--- src/rtl/io_display_pkg.sv ---
// rtl/io_display_pkg.sv - shared types and constants for the hex display controller
package io_display_pkg;

    typedef enum logic [1:0] {
        S_LOAD,
        S_SHIFT,
        S_STORE
    } state_t;

    localparam int NUM_CH    = 3;
    localparam int CONV_BITS = 7;
    localparam int CLAMP_MAX = 99;

    localparam logic [6:0] SEG_BLANK = 7'b1111111;

    // Active-low segment codes, bit order {g,f,e,d,c,b,a}
    localparam logic [6:0] SEG_0 = 7'b1000000;
    localparam logic [6:0] SEG_1 = 7'b1111001;
    localparam logic [6:0] SEG_2 = 7'b0100100;
    localparam logic [6:0] SEG_3 = 7'b0110000;
    localparam logic [6:0] SEG_4 = 7'b0011001;
    localparam logic [6:0] SEG_5 = 7'b0010010;
    localparam logic [6:0] SEG_6 = 7'b0000010;
    localparam logic [6:0] SEG_7 = 7'b1111000;
    localparam logic [6:0] SEG_8 = 7'b0000000;
    localparam logic [6:0] SEG_9 = 7'b0010000;

endpackage

--- src/rtl/seg7_decode.sv ---
// rtl/seg7_decode.sv - BCD digit to active-low 7-segment decoder
module seg7_decode
    import io_display_pkg::*;
(
    input  logic [3:0] digit,
    output logic [6:0] seg
);

    // Nibbles above 9 never come out of the converter; show them blank
    always_comb begin
        seg = SEG_BLANK;
        case (digit)
            4'd0:    seg = SEG_0;
            4'd1:    seg = SEG_1;
            4'd2:    seg = SEG_2;
            4'd3:    seg = SEG_3;
            4'd4:    seg = SEG_4;
            4'd5:    seg = SEG_5;
            4'd6:    seg = SEG_6;
            4'd7:    seg = SEG_7;
            4'd8:    seg = SEG_8;
            4'd9:    seg = SEG_9;
            default: seg = SEG_BLANK;
        endcase
    end

endmodule

--- src/rtl/io_hex_display.sv ---
// rtl/io_hex_display.sv - round-robin clamped double-dabble driver for six 7-segment digits
module io_hex_display
    import io_display_pkg::*;
#(
    parameter bit BLANK_LZ = 1'b1
) (
    input  logic        clock,
    input  logic        reset,
    input  logic [31:0] value0,
    input  logic [31:0] value1,
    input  logic [31:0] value2,
    output logic [6:0]  hex0,
    output logic [6:0]  hex1,
    output logic [6:0]  hex2,
    output logic [6:0]  hex3,
    output logic [6:0]  hex4,
    output logic [6:0]  hex5,
    output logic        led0,
    output logic        led1,
    output logic        led2,
    output logic        frame_done
);

    state_t               state;
    state_t               state_next;
    logic [1:0]           ch;
    logic [CONV_BITS-1:0] bin;
    logic [7:0]           bcd;
    logic [7:0]           bcd_adj;
    logic [2:0]           cnt;
    logic                 ovf_pending;
    logic [31:0]          sample;
    logic [6:0]           seg_tens_raw;
    logic [6:0]           seg_tens;
    logic [6:0]           seg_ones;

    // Pick the port belonging to the channel about to be loaded
    always_comb begin
        sample = value0;
        case (ch)
            2'd1:    sample = value1;
            2'd2:    sample = value2;
            default: sample = value0;
        endcase
    end

    // Add-3 correction on each BCD nibble ahead of the shift
    always_comb begin
        bcd_adj = bcd;
        if (bcd[3:0] >= 4'd5) bcd_adj[3:0] = bcd[3:0] + 4'd3;
        if (bcd[7:4] >= 4'd5) bcd_adj[7:4] = bcd[7:4] + 4'd3;
    end

    seg7_decode u_tens (.digit(bcd[7:4]), .seg(seg_tens_raw));
    seg7_decode u_ones (.digit(bcd[3:0]), .seg(seg_ones));

    // Leading-zero blanking only affects the tens digit
    always_comb begin
        seg_tens = seg_tens_raw;
        if (BLANK_LZ && (bcd[7:4] == 4'd0)) seg_tens = SEG_BLANK;
    end

    // Next-state logic: one load, CONV_BITS shifts, one store
    always_comb begin
        state_next = state;
        case (state)
            S_LOAD:  state_next = S_SHIFT;
            S_SHIFT: if (cnt == 3'(CONV_BITS - 1)) state_next = S_STORE;
            S_STORE: state_next = S_LOAD;
            default: state_next = S_LOAD;
        endcase
    end

    // State register
    always_ff @(posedge clock) begin
        if (reset) state <= S_LOAD;
        else       state <= state_next;
    end

    // Conversion datapath and registered display outputs
    always_ff @(posedge clock) begin
        if (reset) begin
            ch          <= 2'd0;
            bin         <= '0;
            bcd         <= '0;
            cnt         <= '0;
            ovf_pending <= 1'b0;
            hex0        <= SEG_BLANK;
            hex1        <= SEG_BLANK;
            hex2        <= SEG_BLANK;
            hex3        <= SEG_BLANK;
            hex4        <= SEG_BLANK;
            hex5        <= SEG_BLANK;
            led0        <= 1'b0;
            led1        <= 1'b0;
            led2        <= 1'b0;
            frame_done  <= 1'b0;
        end else begin
            frame_done <= 1'b0;
            case (state)
                S_LOAD: begin
                    // Full-width compare so large values never wrap into range
                    if (sample > 32'(CLAMP_MAX)) begin
                        bin         <= CONV_BITS'(CLAMP_MAX);
                        ovf_pending <= 1'b1;
                    end else begin
                        bin         <= sample[CONV_BITS-1:0];
                        ovf_pending <= 1'b0;
                    end
                    bcd <= '0;
                    cnt <= '0;
                end
                S_SHIFT: begin
                    {bcd, bin} <= {bcd_adj, bin} << 1;
                    cnt        <= cnt + 3'd1;
                end
                S_STORE: begin
                    case (ch)
                        2'd0: begin
                            hex0 <= seg_ones;
                            hex1 <= seg_tens;
                            led0 <= ovf_pending;
                        end
                        2'd1: begin
                            hex2 <= seg_ones;
                            hex3 <= seg_tens;
                            led1 <= ovf_pending;
                        end
                        default: begin
                            hex4 <= seg_ones;
                            hex5 <= seg_tens;
                            led2 <= ovf_pending;
                        end
                    endcase
                    frame_done <= (ch == 2'(NUM_CH - 1));
                    ch         <= (ch == 2'(NUM_CH - 1)) ? 2'd0 : ch + 2'd1;
                end
                default: ;
            endcase
        end
    end

endmodule

--- config.mk ---
export PLATFORM = ihp-sg13g2
export DESIGN_NAME = io_hex_display
export DESIGN_NICKNAME = d
export VERILOG_FILES = /design/src/rtl/io_display_pkg.sv /design/src/rtl/seg7_decode.sv /design/src/rtl/io_hex_display.sv
export SDC_FILE = /design/constraint.sdc
export NUM_CORES = 1
export LEC_CHECK = 0
export ABC_AREA = 1
export BUFFER_PORTS_ARGS = -buffer_cell sg13g2_buf_2
export CAP_MARGIN = 0
export CORE_MARGIN = 20
export CORE_UTILIZATION = 47
export CTS_BUF_LIST = sg13g2_buf_8
export CTS_CLUSTER_SIZE = 6
export DETAILED_ROUTE_END_ITERATION = 8
export PLACE_DENSITY = 0.91
export SLEW_MARGIN = 30
export SYNTH_ARGS = -nofsm -noshare
export SYNTH_HDL_FRONTEND = slang
export SYNTH_HIERARCHICAL = 1
export SYNTH_SLANG_ARGS = --single-unit
--- constraint.sdc ---
create_clock -name clock -period 1.32 [get_ports clock]
set_clock_uncertainty 0.2 [all_clocks]
set_input_delay 0.264 -clock clock [delete_from_list [all_inputs] [get_ports clock]]
set_output_delay 0.264 -clock clock [all_outputs]
set_load 0.02 [all_outputs]
# Word level (Yosys, flattened, before mapping)
# Memories as Yosys holds them, arrays and structs flattened. A register that Yosys moved wholly into a read port is not among the register bits.
# Cells that the tools add are included.
[totals] latchBits=0 ramBits=0 mem_bits_ro=224 input_bits=98 out_inout_bits=46 wordCells=58 memories=2 reg_bits=69
[classes] bitwise=2 eq_ne=6 n_reduce_logical=9 n_mul=0 order_cmp=3 n_div=0 muxes=16 shifts=0 n_addsub=4
[memory_table] name="(name not given)" words=16 width=7 rd=1 rd_clocked_by_memory_dff=1 wr=0 line_no="seg7_decode.sv:12" source="case (digit)"
[memory_table] name="(name not given)" words=16 width=7 rd=1 rd_clocked_by_memory_dff=1 wr=0 line_no="seg7_decode.sv:12"
[ops] op="one-hot mux 32 bit (2 select lines)" count=1
[ops] op="greater-than comparator 32 x 7 -> 1 bit (second input constant)" count=1
[ops] op="2-to-1 mux 4 bit" count=5
[ops] op="one-hot mux 8 bit (2 select lines)" count=1
[ops] op="2-to-1 mux 7 bit" count=2
[ops] op="one-hot mux 7 bit (2 select lines)" count=1
[ops] op="greater-or-equal comparator 4 x 3 -> 1 bit (second input constant)" count=2
[ops] op="one-hot mux 3 bit (2 select lines)" count=1
[ops] op="AND reduction 2 bit" count=3
[ops] op="adder 4 x 2 -> 4 bit (second input constant)" count=1
[ops] op="== test 2 x 1 -> 1 bit (second input constant)" count=2
[ops] op="== test 2 bit (second input constant)" count=2
[ops] op="zero test 2 bit" count=2
[ops] op="zero test 4 bit" count=1
[ops] op="2-to-1 mux 2 bit" count=2
[ops] op="one-hot mux 2 bit (2 select lines)" count=1
[ops] op="OR reduction 2 bit" count=2
[ops] op="adder 3 x 1 -> 3 bit (second input constant)" count=1
[ops] op="adder 3 x 2 -> 3 bit (second input constant)" count=1
[ops] op="== test 3 bit (second input constant)" count=1
[ops] op="2-to-1 mux 3 bit" count=1
[ops] op="adder 2 x 1 -> 2 bit (second input constant)" count=1
[ops] op="inequality test 2 bit (second input constant)" count=1
[ops] op="NOT 1 bit" count=2
[ops] op="2 further kinds" count=2

# Logic depth before layout (Yosys ltp)
# Gate-level depths: netlist of run 1.
[logic_depth] depth_word=5 ltp_mapped=10 ltp_nobuf=10

# Hierarchy
# Netlist of run 1, hierarchy kept.
[modules_own_cells] module="io_hex_display" seq_area_each_um2=3380.2 n_inst=1 cells_per_inst=452 area_each_um2=6455.4
[modules_own_cells] module="seg7_decode (u_ones)" seq_area_each_um2=0.0 n_inst=1 cells_per_inst=28 area_each_um2=241.3
[modules_own_cells] module="seg7_decode (u_tens)" seq_area_each_um2=0.0 n_inst=1 cells_per_inst=27 area_each_um2=224.9

# Worst setup path after synthesis of run 1
# Ideal clock, no wire load.
[synth_path] path_kind="register to register" start="register ch[0]" end="register bin[1]" t_required_ns=0.994 path_slack_ns=-0.003 path_buffers=0 arrival_time_ns=0.997 period_less_slack_ns=1.323 setup_ns=0.126 path_stages_with_launch=9 path_cell_list="dfrbpq_1 > xor2_1 > nor2b_1 > nor2_2 > nand3_1 > a21oi_2 > nand3_1 > nand2_1 > a21oi_2"
[synth_between] elab_chain_len=5 word_cells_on_any_way=6 cone_classes="order compare: 1; eq/ne: 2; mux: 3"
[synth_rtl] item="start, declared" line_no="io_hex_display.sv:26" source="logic [1:0] ch;"
[synth_rtl] item="start signal, assigned" line_no="io_hex_display.sv:136" source="ch <= (ch == 2'(NUM_CH - 1)) ? 2'd0 : ch + 2'd1;"
[synth_rtl] item="== test 2 bit or == test 2 x 1 -> 1 bit (tied branches)" line_no="io_hex_display.sv:40" source="case (ch)"
[synth_rtl] item="one-hot mux 32 bit (2 select lines) *" line_no="io_hex_display.sv:40"
[synth_rtl] item="greater-than comparator 32 x 7 -> 1 bit" line_no="io_hex_display.sv:103" source="if (sample > 32'(CLAMP_MAX)) begin"
[synth_rtl] item="2-to-1 mux 7 bit *" line_no="io_hex_display.sv:103"
[synth_rtl] item="one-hot mux 7 bit (2 select lines) *" line_no="io_hex_display.sv:100" source="case (state)"
[synth_rtl] item="end signal, assigned" line_no="io_hex_display.sv:104" source="bin <= CONV_BITS'(CLAMP_MAX);"
[synth_rtl] item="end signal, assigned" line_no="io_hex_display.sv:107" source="bin <= sample[CONV_BITS-1:0];"
[synth_rtl] item="end signal, assigned" line_no="io_hex_display.sv:114" source="{bcd, bin} <= {bcd_adj, bin} << 1;"
[synth_rtl] item="end, declared" line_no="io_hex_display.sv:27" source="logic [CONV_BITS-1:0] bin;"
# Mark *: on every way between the ends. The rest lies on a longest branch, timed or not.
# A chain may end at the register's enable or synchronous reset.

# Worst setup path after layout of run 1
[layout_path] start="register ch[0]" end="register bin[4]"
# Same word-level chain as after synthesis.

==> impl_metrics.env, run 1 <==
export IMPL_route_detailed_drc=0
export IMPL_die_outline_area_sq_mm=0.0260
export IMPL_routedWlPerCell_um=22.6
export IMPL_endpoint="bin[4]"
export IMPL_post_route_cells_drive_above_1_share_pct=27.5
export IMPL_crit_path_start_kind="flip-flop"
export IMPL_n_tap_cell=0
export IMPL_p_sw_uw=746
export IMPL_comb_power_share_pct=5.6
export IMPL_depth_of_the_worst_register_to_register_path=9
export IMPL_critical_path_max_stage_delay_ps=210
export IMPL_fin_cells=799
export IMPL_max_slew_margin_rel_pct=91.9
export IMPL_groute_layer_metal2_usage_pct=22.8
export IMPL_critical_path_reg2reg_startpoint="ch[0]"
export IMPL_syn_to_final_growth_pct=41.7
export IMPL_layout_cell_area_non_filler_sq_mm=0.00981
export IMPL_synthMuxAreaShare_pct=0
export IMPL_multi_input_area_sq_mm=0.00301
export IMPL_globalRoutemetal3Util_pct=14.9
export IMPL_holdCritPathClass="input port to flip-flop"
export IMPL_dieHeight_um=161
export IMPL_grt_pass1_wl_um=27400
export IMPL_worstPathRequired_ps=1220
export IMPL_io_buffers=143
export IMPL_synthesis_instances=507
export IMPL_seq_area_sq_mm=0.00339
export IMPL_place_congestion=0.671
export IMPL_core_region_area_sq_mm=0.0142
export IMPL_slew_violations=0
export IMPL_placement_setup_worst_slack_ps=-97.9
export IMPL_metal4_usage_pct=0.614
export IMPL_antenna_violating_nets_post_route=0
export IMPL_synth_comb_area_leader="simple AND/OR/NAND/NOR gates"
export IMPL_synth_yosys_seq_area_share_pct=48.8
export IMPL_setup_viol_count_final=5
export IMPL_floorplan_die_width_um=161
export IMPL_final_common_cell="buf_2"
export IMPL_violations="max-fanout violations, negative setup slack"
export IMPL_cpMaxStageDelayCell="dfrbpq_2"
export IMPL_num_clock_sinks=69
export IMPL_cts_htree_levels=4
export IMPL_number_of_inserted_diodes=0
export IMPL_postSynthRegisterBits=69
export IMPL_totalWireLength_um=18100
export IMPL_detail_route_first_pass_iterations=5
export IMPL_status="finished with violations"
export IMPL_p_int_uw=3750
export IMPL_syn_area_per_cell_sq_um=13.7
export IMPL_clkPwrFrac_pct=35.0
export IMPL_worst_setup_path_type="flip-flop to flip-flop"
export IMPL_path_common_cell="nor2_2"
export IMPL_max_fanout_violation_count=1
export IMPL_grt_max_degree=17
export IMPL_via_count=4351
export IMPL_rsz_0062_raised_after_global_routing="yes"
export IMPL_timing_critical_path_to_type="flip-flop"
export IMPL_globalRouteOverflowTotal=0
export IMPL_switching_share_of_power_pct=16.6
export IMPL_placedCellCount=756
export IMPL_rr_endpoint="bin[4]"
export IMPL_nNetsFinal=884
export IMPL_critical_path_startpoint="ch[0]"
export IMPL_path_cells="xor2_1, buf_2, buf_1, nor2b_2, nor2_2, nor2_2, a21oi_2, nand3_1, a21oi_1"
export IMPL_final_cell_mix="151 x buf_2, 85 x inv_1, 69 x a21oi_1, 69 x tiehi, 65 x dfrbpq_1"
export IMPL_max_slew_worst_pin_slew_ps=202
export IMPL_power_static_leakage_uw=0.343
export IMPL_fillCellCount=679
export IMPL_yosysWarnings=5
export IMPL_yosys_cell_types_count=24
export IMPL_timing_hold_worst_start="reset"
export IMPL_cp_data_arrival_time_ps=1240
export IMPL_finalPower_uw=4500
export IMPL_busiest_layer="Metal2"
export IMPL_cts_root_buf="buf_8"
export IMPL_synth_compound_area_share_pct=19.2
export IMPL_cts_buffer_depth=2
export IMPL_ff2ff_setup_slack_ps=-20
export IMPL_synth_area_sq_mm=0.00692
export IMPL_dpl_instance_area_sq_mm=0.00912
export IMPL_tritoncts="built"
export IMPL_vdd_drop_max_mv=13.6
export IMPL_grtUsageTotal_pct=9.34
export IMPL_pwr_share_seq_pct=59.4
export IMPL_dp_hpwl_um=14400
export IMPL_min_period_over_period_pct=101
export IMPL_clkLatencyLatePin_ps=220
export IMPL_initial_utilization_pct=48.8
export IMPL_clkSlewWorstSetupHoldPaths_ps=30
export IMPL_power_per_cell_area_mw_per_mm2=459
export IMPL_first_global_vias=4247
export IMPL_numCtsBuffers=17
export IMPL_critical_path_peak_fanout=7
export IMPL_total_of_max_cap_violations=0
export IMPL_hold_slack_ps=83.2
export IMPL_antenna_found_initial=0
export IMPL_ys_flop_type="dfrbpq_1"
export IMPL_synth_simple_gate_area_share_pct=23.2
export IMPL_initialDrtViolationCount=336
export IMPL_synthXorXnorAreaFrac_pct=0.629
export IMPL_worst_slack_ps=-19.5
export IMPL_fin_crit_period_ps=1340
export IMPL_rows=31
export IMPL_max_freq_ghz=0.747
export IMPL_boundaryPins=144
export IMPL_avgViaCountPerCell=5.45
export IMPL_hold_violations=0
## cell families after synthesis
family / count (synthesis)
AOI/OAI and AO/OA: 142
buffers and inverters: 94
DFF: 69
other: 1
and+or+nand+nor: 198
xor gates and xnor gates: 3
## layout make-up
class	instances	area share (%)
clock buffer	17	4.09
clock inverter	15	0.833
inverter	76	4.37
multi-input combinational	343	30.7
sequential	69	34.5
tie	69	5.11
timing repair buffer	210	20.3
## routing by layer
metal | up-vias | wire, um
Metal1 | 2203 | -
Metal2 | 1937 | 8730
Metal3 | 205 | 8190
Metal4 | 6 | 1150
Metal5 | - | 27
## power by group through the flow
stage	registers (uW)	logic, uW	clock network, uW
3_5_place_dp	2690	237	0
2_1_floorplan	2690	108	0
3_3_place_gp	2690	229	0
4_1_cts	2670	240	1600
5_1_grt	2670	279	1680
6_report	2670	252	1580
## stage by stage
stage	util (%)	TNS [ps]
floorplan	-	0
global placement	64.3	-105
detailed placement	64.4	-648
CTS	68.3	0
global route	69.2	-669
finish	69.2	-72.9
## worst max-delay path, delay by kind of cell (launching register included)
kind | cells | cell delay, ps
and+or+nand+nor | 4 | 270
xor gates and xnor gates | 1 | 120
AOI/OAI and AO/OA | 2 | 200
buffers and inverters | 2 | 220
DFF | 1 | 210
## how the worst min path moves through the flow
stage / endpoint / slack [ps] / depth (start not counted)
floorplan: cnt[2] / 70 / 2
global placement: cnt[2] / 90 / 2
detailed placement: hex1[5] / 90 / 2
CTS: hex1[0] / 80 / 3
global route: hex1[0] / 80 / 3
finish: hex1[1] / 80 / 3
## Yosys cell counts (4+ instances only)
| cell | instances | share of area, % |
|---|---|---|
| nand2_1 | 60 | 6.3 |
| nor3_1 | 4 | 0.52 |
| nor2_2 | 9 | 1.4 |
| buf_1 | 16 | 1.7 |
| nor2_1 | 67 | 7.0 |
| dfrbpq_1 | 69 | 49 |
| nor2b_1 | 10 | 1.3 |
| nand2b_1 | 12 | 1.6 |
| inv_1 | 73 | 5.7 |
| o21ai_1 | 60 | 7.9 |
| nand2_2 | 6 | 0.94 |
| a21oi_1 | 69 | 9.0 |
| a22oi_1 | 8 | 1.3 |
| nand3_1 | 24 | 3.1 |
| nor4_1 | 4 | 0.63 |
## flip-flops by register name (all words and copies together), names as in the netlist, 3 cells and up
| signal | flops |
|---|---|
| bcd | 8 |
| bin | 7 |
| hex0 | 7 |
| hex1 | 7 |
| hex2 | 7 |
| hex3 | 7 |
| hex4 | 7 |
| hex5 | 7 |
| cnt | 3 |
## what timing repair did
item | CTS | global route
hold endpoints to repair | 0 | 0
setup buffers | 7 | 6
resized for setup | 8 | 22
pin swaps | 4 | 11
hold buffers | 0 | 0
setup endpoints to repair | 20 | 40
Note: power is estimated with default switching activity, not from simulation.
==> inputs of run 2 (changes only) <==
- ABC_CLOCK_PERIOD_IN_PS: not set -> 1320
- CORE_UTILIZATION: 47 -> 49
- PLACE_DENSITY: 0.91 -> 0.92
- SYNTH_HIERARCHICAL: 1 -> not set
==> impl_metrics.env, run 2 <==
export IMPL_comb_power_share_pct=6.1
export IMPL_cts_htree_levels=4
export IMPL_first_global_vias=4693
export IMPL_placedCellCount=827
export IMPL_yosysWarnings=1
export IMPL_n_tap_cell=0
export IMPL_metal3_wirelength_um=7890
export IMPL_finalPower_uw=5270
export IMPL_cpMaxStageDelayCell="dfrbpq_2"
export IMPL_dieHeight_um=167
export IMPL_place_congestion=0.492
export IMPL_syn_area_per_cell_sq_um=14.6
export IMPL_num_clock_sinks=83
export IMPL_initialDrtViolationCount=564
export IMPL_number_of_inserted_diodes=0
export IMPL_grtUsageTotal_pct=10.2
export IMPL_list_of_most_frequent_post_synthesis_cells="83 x dfrbpq_1, 80 x inv_1, 72 x o21ai_1, 68 x nand2_1, 65 x nor2_1"
export IMPL_setup_viol_count_final=28
export IMPL_max_fanout_violation_count=1
export IMPL_biggest_area_contributors_in_the_synthesized_netlist="dfrbpq_1 51%, o21ai_1 8.2%, a21oi_1 7.1%, nand2_1 6.2%, nor2_1 5.9%"
export IMPL_final_cell_mix="164 x buf_2, 91 x buf_1, 84 x inv_1"
export IMPL_avgViaCountPerCell=5.99
export IMPL_violations="max-fanout violations, negative setup slack"
export IMPL_yosysTopAreaCell="dfrbpq_1"
export IMPL_dpl_instance_area_sq_mm=0.0103
export IMPL_max_flop_register="bcd"
export IMPL_path_cells="inv_2, nand2_2, nand2_2, nor2b_1, nor3_2, nand3_1, nand2_2, nand2_2, nor2_2, nand2_2, nand2_2, nand2_1"
export IMPL_power_static_leakage_uw=0.354
export IMPL_switching_share_of_power_pct=17.3
export IMPL_floorplan_die_width_um=167
export IMPL_route_detailed_drc=0
export IMPL_die_outline_area_sq_mm=0.0280
export IMPL_totalWireLength_um=25400
export IMPL_initial_utilization_pct=51.7
export IMPL_antenna_found_initial=0
export IMPL_boundaryPins=144
export IMPL_metal2_routed_wirelength_after_detailed_routing_um=13700
export IMPL_slew_violations=0
export IMPL_cts_root_buf="buf_8"
export IMPL_synth_area_sq_mm=0.00793
export IMPL_nNetsFinal=985
export IMPL_syn_to_final_growth_pct=42.4
export IMPL_synthesis_instances=543
export IMPL_metal4_length_um=3780
export IMPL_via_count=5389
export IMPL_max_slew_worst_pin_slew_ps=207
export IMPL_fillCellCount=583
export IMPL_grt_max_degree=17
export IMPL_critical_path_startpoint="ch[1]"
export IMPL_status="finished with violations"
export IMPL_layout_cell_area_non_filler_sq_mm=0.0113
export IMPL_holdCritPathClass="flip-flop to flip-flop"
export IMPL_largest_register_ffs=8
export IMPL_timing_hold_worst_start="hex2[1]"
export IMPL_dp_hpwl_um=15700
export IMPL_crit_path_start_kind="flip-flop"
export IMPL_clkLatencyLatePin_ps=230
export IMPL_min_period_over_period_pct=122
export IMPL_path_common_cell="nand2_2"
export IMPL_synth_yosys_seq_area_share_pct=51.3
export IMPL_vdd_drop_max_mv=11.7
export IMPL_worst_setup_path_type="flip-flop to flip-flop"
export IMPL_critical_path_reg2reg_startpoint="ch[1]"
export IMPL_detail_route_first_pass_iterations=5
export IMPL_routedWlPerCell_um=28.2
export IMPL_max_freq_ghz=0.620
export IMPL_setup_tns_final_ps=-3880
export IMPL_postSynthRegisterBits=83
export IMPL_fin_cells=900
export IMPL_critical_path_peak_fanout=6
export IMPL_synth_most_common_cell="dfrbpq_1"
export IMPL_tritoncts="built"
export IMPL_synth_top_area_share_pct=51.3
export IMPL_hold_violations=0
export IMPL_core_region_area_sq_mm=0.0153
export IMPL_cts_buffer_depth=2
export IMPL_worst_slack_ps=-293
export IMPL_cp_data_arrival_time_ps=1520
export IMPL_numCtsBuffers=17
export IMPL_grt_pass1_wl_um=32800
export IMPL_holdBufCountCts=0
export IMPL_io_buffers=143
export IMPL_p_int_uw=4350
export IMPL_ys_flop_type="dfrbpq_1"
export IMPL_clkPwrFrac_pct=32.2
export IMPL_max_slew_margin_rel_pct=91.7
export IMPL_worstPathRequired_ps=1220
export IMPL_pwr_share_seq_pct=61.7
export IMPL_fin_crit_period_ps=1610
export IMPL_power_per_cell_area_mw_per_mm2=466
export IMPL_clkSlewWorstSetupHoldPaths_ps=30
export IMPL_total_of_max_cap_violations=0
export IMPL_rows=32
export IMPL_post_route_cells_drive_above_1_share_pct=32.1
export IMPL_yosys_cell_types_count=29
export IMPL_p_sw_uw=911
export IMPL_antenna_violating_nets_post_route=0
export IMPL_globalRouteOverflowTotal=0
export IMPL_critical_path_max_stage_delay_ps=200
export IMPL_timing_critical_path_to_type="flip-flop"
export IMPL_rsz_0062_raised_after_global_routing="yes"
export IMPL_final_common_cell="buf_2"
==> run 2: power groups by stage <==
stage	sequential (uW)	clock, uW	combinational [uW]
2_1_floorplan	3270	0	138
3_3_place_gp	3270	0	251
3_5_place_dp	3270	0	263
4_1_cts	3250	1670	276
5_1_grt	3250	1800	348
6_report	3250	1700	322
==> run 2: stage by stage <==
step	util [%]	worst slack [ps]	hold WS, ps
2_1_floorplan	-	-55.5	72.5
3_3_place_gp	66.9	-149	88.2
3_5_place_dp	66.9	-197	89.7
4_1_cts	71.5	-72.8	84.0
5_1_grt	73.7	-366	114
6_report	73.7	-293	102
==> run 2: path summary, 6_finish.rpt <==
check,to,slack (ps),cells after the start
max,bin[6],-290,12
min,hex2[1],100,2
max reg2reg,bin[6],-290,12
min reg2reg,hex2[1],100,2
==> run 2: layout make-up <==
class | count | area (sq um) | area share, %
timing repair buffer | 265 | 2360 | 20.9
tie | 83 | 602 | 5.33
sequential | 83 | 4080 | 36.1
multi-input combinational | 353 | 3270 | 29.0
inverter | 84 | 503 | 4.45
clock inverter | 15 | 81.6 | 0.723
clock buffer | 17 | 401 | 3.55
==> run 2: critical path: cells and delay by family (launching register included) <==
family | cells | cell delay, ps
AND/OR/NAND/NOR | 11 | 1030
flip-flops | 1 | 200
buffers and inverters | 1 | 50
==> run 2: layer usage <==
metal	GRT usage, %	vias up	share of wire, %
Metal3	12.0	494	31
Metal1	-	2417	-
Metal2	30.8	2463	54
Metal4	0.479	15	15
Metal5	0	-	0.19
==> run 2: repair_timing <==
action,in CTS,in global routing
resized for setup,30,46
pin swaps,16,27
setup buffers,18,26
setup endpoints to repair,35,45
==> run 2: cell families (layout without fill, tap and decap cells) <==
family / after synthesis / in the layout / share of synthesized area [%]
flops: 83 / 83 / 51.3
buf+inv: 106 / 381 / 9.63
xor+xnor: 1 / 1 / 0.183
simple gates: 207 / 207 / 21.8
compound gates: 145 / 145 / 17.0
other cells: 1 / 83 / 0.0915
==> inputs of run 3 (changes only) <==
--- a/config.mk
+++ b/config.mk
@@ -9,6 +9,5 @@
 export ABC_CLOCK_PERIOD_IN_PS = 1320
 export BUFFER_PORTS_ARGS = -buffer_cell sg13g2_buf_2
-export CAP_MARGIN = 0
-export CORE_MARGIN = 20
+export CORE_MARGIN = 17
 export CORE_UTILIZATION = 49
 export CTS_BUF_LIST = sg13g2_buf_8
--- a/constraint.sdc
+++ b/constraint.sdc
@@ -3,3 +3,3 @@
 set_input_delay 0.264 -clock clock [delete_from_list [all_inputs] [get_ports clock]]
 set_output_delay 0.264 -clock clock [all_outputs]
-set_load 0.02 [all_outputs]
+set_load 0.05 [all_outputs]
==> impl_metrics.env, run 3 (synthesis gave the netlist of run 2 again) <==
export IMPL_hold_violations=0
export IMPL_max_freq_ghz=0.650
export IMPL_vdd_drop_max_mv=18.8
export IMPL_largest_register_ffs=8
export IMPL_final_common_cell="buf_2"
export IMPL_place_congestion=0.437
export IMPL_io_buffers=143
export IMPL_clkSlewWorstSetupHoldPaths_ps=40
export IMPL_route_detailed_drc=0
export IMPL_path_common_cell="nand2_2"
export IMPL_avgViaCountPerCell=5.83
export IMPL_path_cells="inv_2, nand2_2, nand2_2, nor2b_2, nor3_2, nand3_1, nand2_2, nand2_2, nor2_2, nand2b_2, a21oi_2"
export IMPL_antenna_found_initial=0
export IMPL_die_outline_area_sq_mm=0.0260
export IMPL_boundaryPins=144
export IMPL_slew_violations=0
export IMPL_num_clock_sinks=83
export IMPL_rsz_0062_raised_after_global_routing="yes"
export IMPL_holdBufCountCts=0
export IMPL_min_period_over_period_pct=117
export IMPL_post_route_cells_drive_above_1_share_pct=32.4
export IMPL_cts_htree_levels=4
export IMPL_antenna_violating_nets_post_route=0
export IMPL_clkLatencyLatePin_ps=230
export IMPL_initial_utilization_pct=50.2
export IMPL_fillCellCount=633
export IMPL_critical_path_peak_fanout=7
export IMPL_placedCellCount=834
export IMPL_power_per_cell_area_mw_per_mm2=463
export IMPL_worst_setup_path_type="flip-flop to flip-flop"
export IMPL_total_of_max_cap_violations=0
export IMPL_globalRouteOverflowTotal=0
export IMPL_floorplan_die_width_um=161
export IMPL_number_of_inserted_diodes=0
export IMPL_routedWlPerCell_um=26.2
export IMPL_grt_pass1_wl_um=34100
export IMPL_fin_crit_period_ps=1540
export IMPL_dpl_instance_area_sq_mm=0.0104
export IMPL_cp_data_arrival_time_ps=1440
export IMPL_violations="max-fanout violations, negative setup slack"
export IMPL_initialDrtViolationCount=431
export IMPL_worstPathRequired_ps=1220
export IMPL_n_tap_cell=0
export IMPL_timing_critical_path_to_type="flip-flop"
export IMPL_whs_path_depth=2
export IMPL_cp_top_family="simple AND/OR/NAND/NOR gates"
export IMPL_worst_slack_ps=-218
export IMPL_number_of_gates_on_the_worst_path_with_buffers_counted=11
export IMPL_core_region_area_sq_mm=0.0158
export IMPL_layout_cell_area_non_filler_sq_mm=0.0114
export IMPL_syn_to_final_growth_pct=43.5
export IMPL_detail_route_first_pass_iterations=5
export IMPL_cp_num_buf_inv=1
export IMPL_tritoncts="built"
export IMPL_setup_viol_count_final=20
export IMPL_via_count=5249
export IMPL_max_flop_register="bcd"
export IMPL_totalWireLength_um=23600
export IMPL_numCtsBuffers=17
export IMPL_final_cell_mix="168 x buf_2, 86 x inv_1, 84 x buf_1"
export IMPL_cpMaxStageDelayCell="dfrbpq_2"
export IMPL_rows=33
export IMPL_cts_root_buf="buf_8"
export IMPL_dp_hpwl_um=14300
export IMPL_depth_of_the_worst_register_to_register_path=11
export IMPL_max_slew_margin_rel_pct=92.0
export IMPL_first_global_vias=4783
export IMPL_max_slew_worst_pin_slew_ps=201
export IMPL_status="finished with violations"
export IMPL_critical_path_max_stage_delay_ps=200
export IMPL_max_fanout_violation_count=1
export IMPL_grtUsageTotal_pct=11.7
export IMPL_nNetsFinal=986
export IMPL_grt_max_degree=17
export IMPL_crit_path_start_kind="flip-flop"
export IMPL_power_static_leakage_uw=0.377
export IMPL_dieHeight_um=161
export IMPL_holdCritPathClass="flip-flop to flip-flop"
export IMPL_cts_buffer_depth=2
export IMPL_fin_cells=901
==> run 3: changes by cell type in the layout (fill, tap and decap cells not counted), moves of 3 or more <==
cell     previous run  this run
buf_1              91        84
buf_2             164       168
buf_8              24        29
inv_2              12         9
nand2_1            47        51
nand2_2            40        36
==> run 3: layout make-up <==
class | count | area [sq um] | area share (%)
clock buffer | 17 | 401 | 3.52
clock inverter | 15 | 81.6 | 0.717
inverter | 84 | 503 | 4.42
multi-input combinational | 353 | 3270 | 28.7
sequential | 83 | 4080 | 35.8
tie | 83 | 602 | 5.29
timing repair buffer | 266 | 2450 | 21.5
==> run 3: layer usage <==
metal / track usage [%] / vias up / wire (um)
Metal5: 0 / - / 34
Metal4: 1.69 / 10 / 3090
Metal3: 13.7 / 414 / 7670
Metal2: 34.1 / 2412 / 12800
Metal1: - / 2413 / -
==> run 3: per-stage QoR <==
stage               setup slack, ps  hold WS, ps  TNS (ps)  power, uW  utilization, %
detailed placement             -184         89.3     -2020       3530            65.5
finish                         -218         97.7     -2550       5270            72.0
global route                   -307          107     -4280       5400            72.0
global placement               -146         86.8      -961       3530            65.5
floorplan                     -55.5         72.5     -55.5       3410               -
CTS                           -60.5         81.3      -745       5190            70.8
==> run 3: repair_timing <==
item	CTS	global route
hold endpoints to repair	0	0
setup endpoints to repair	47	74
pin swaps	24	30
gates resized for setup	36	40
setup buffers	30	19
==> run 3: tightest hold or removal path, cell delays in order (launching register included) <==
cell and delay [ps]:
dfrbpq_1 180, inv_1 30, o21ai_1 50
==> run 3: power breakdown <==
group | switching (uW) | internal, uW | total, uW
sequential | 11.6 | 3240 | 3250
clock | 743 | 973 | 1720
combinational | 167 | 146 | 312
total | 921 | 4350 | 5270
==> run 3: worst paths after layout <==
check / from / to / slack (ps)
setup / recovery: ch[1] / bin[3] / -220
hold / removal: hex1[2] / hex1[2] / 100
setup reg to reg: ch[1] / bin[3] / -220
hold reg to reg: hex1[2] / hex1[2] / 100
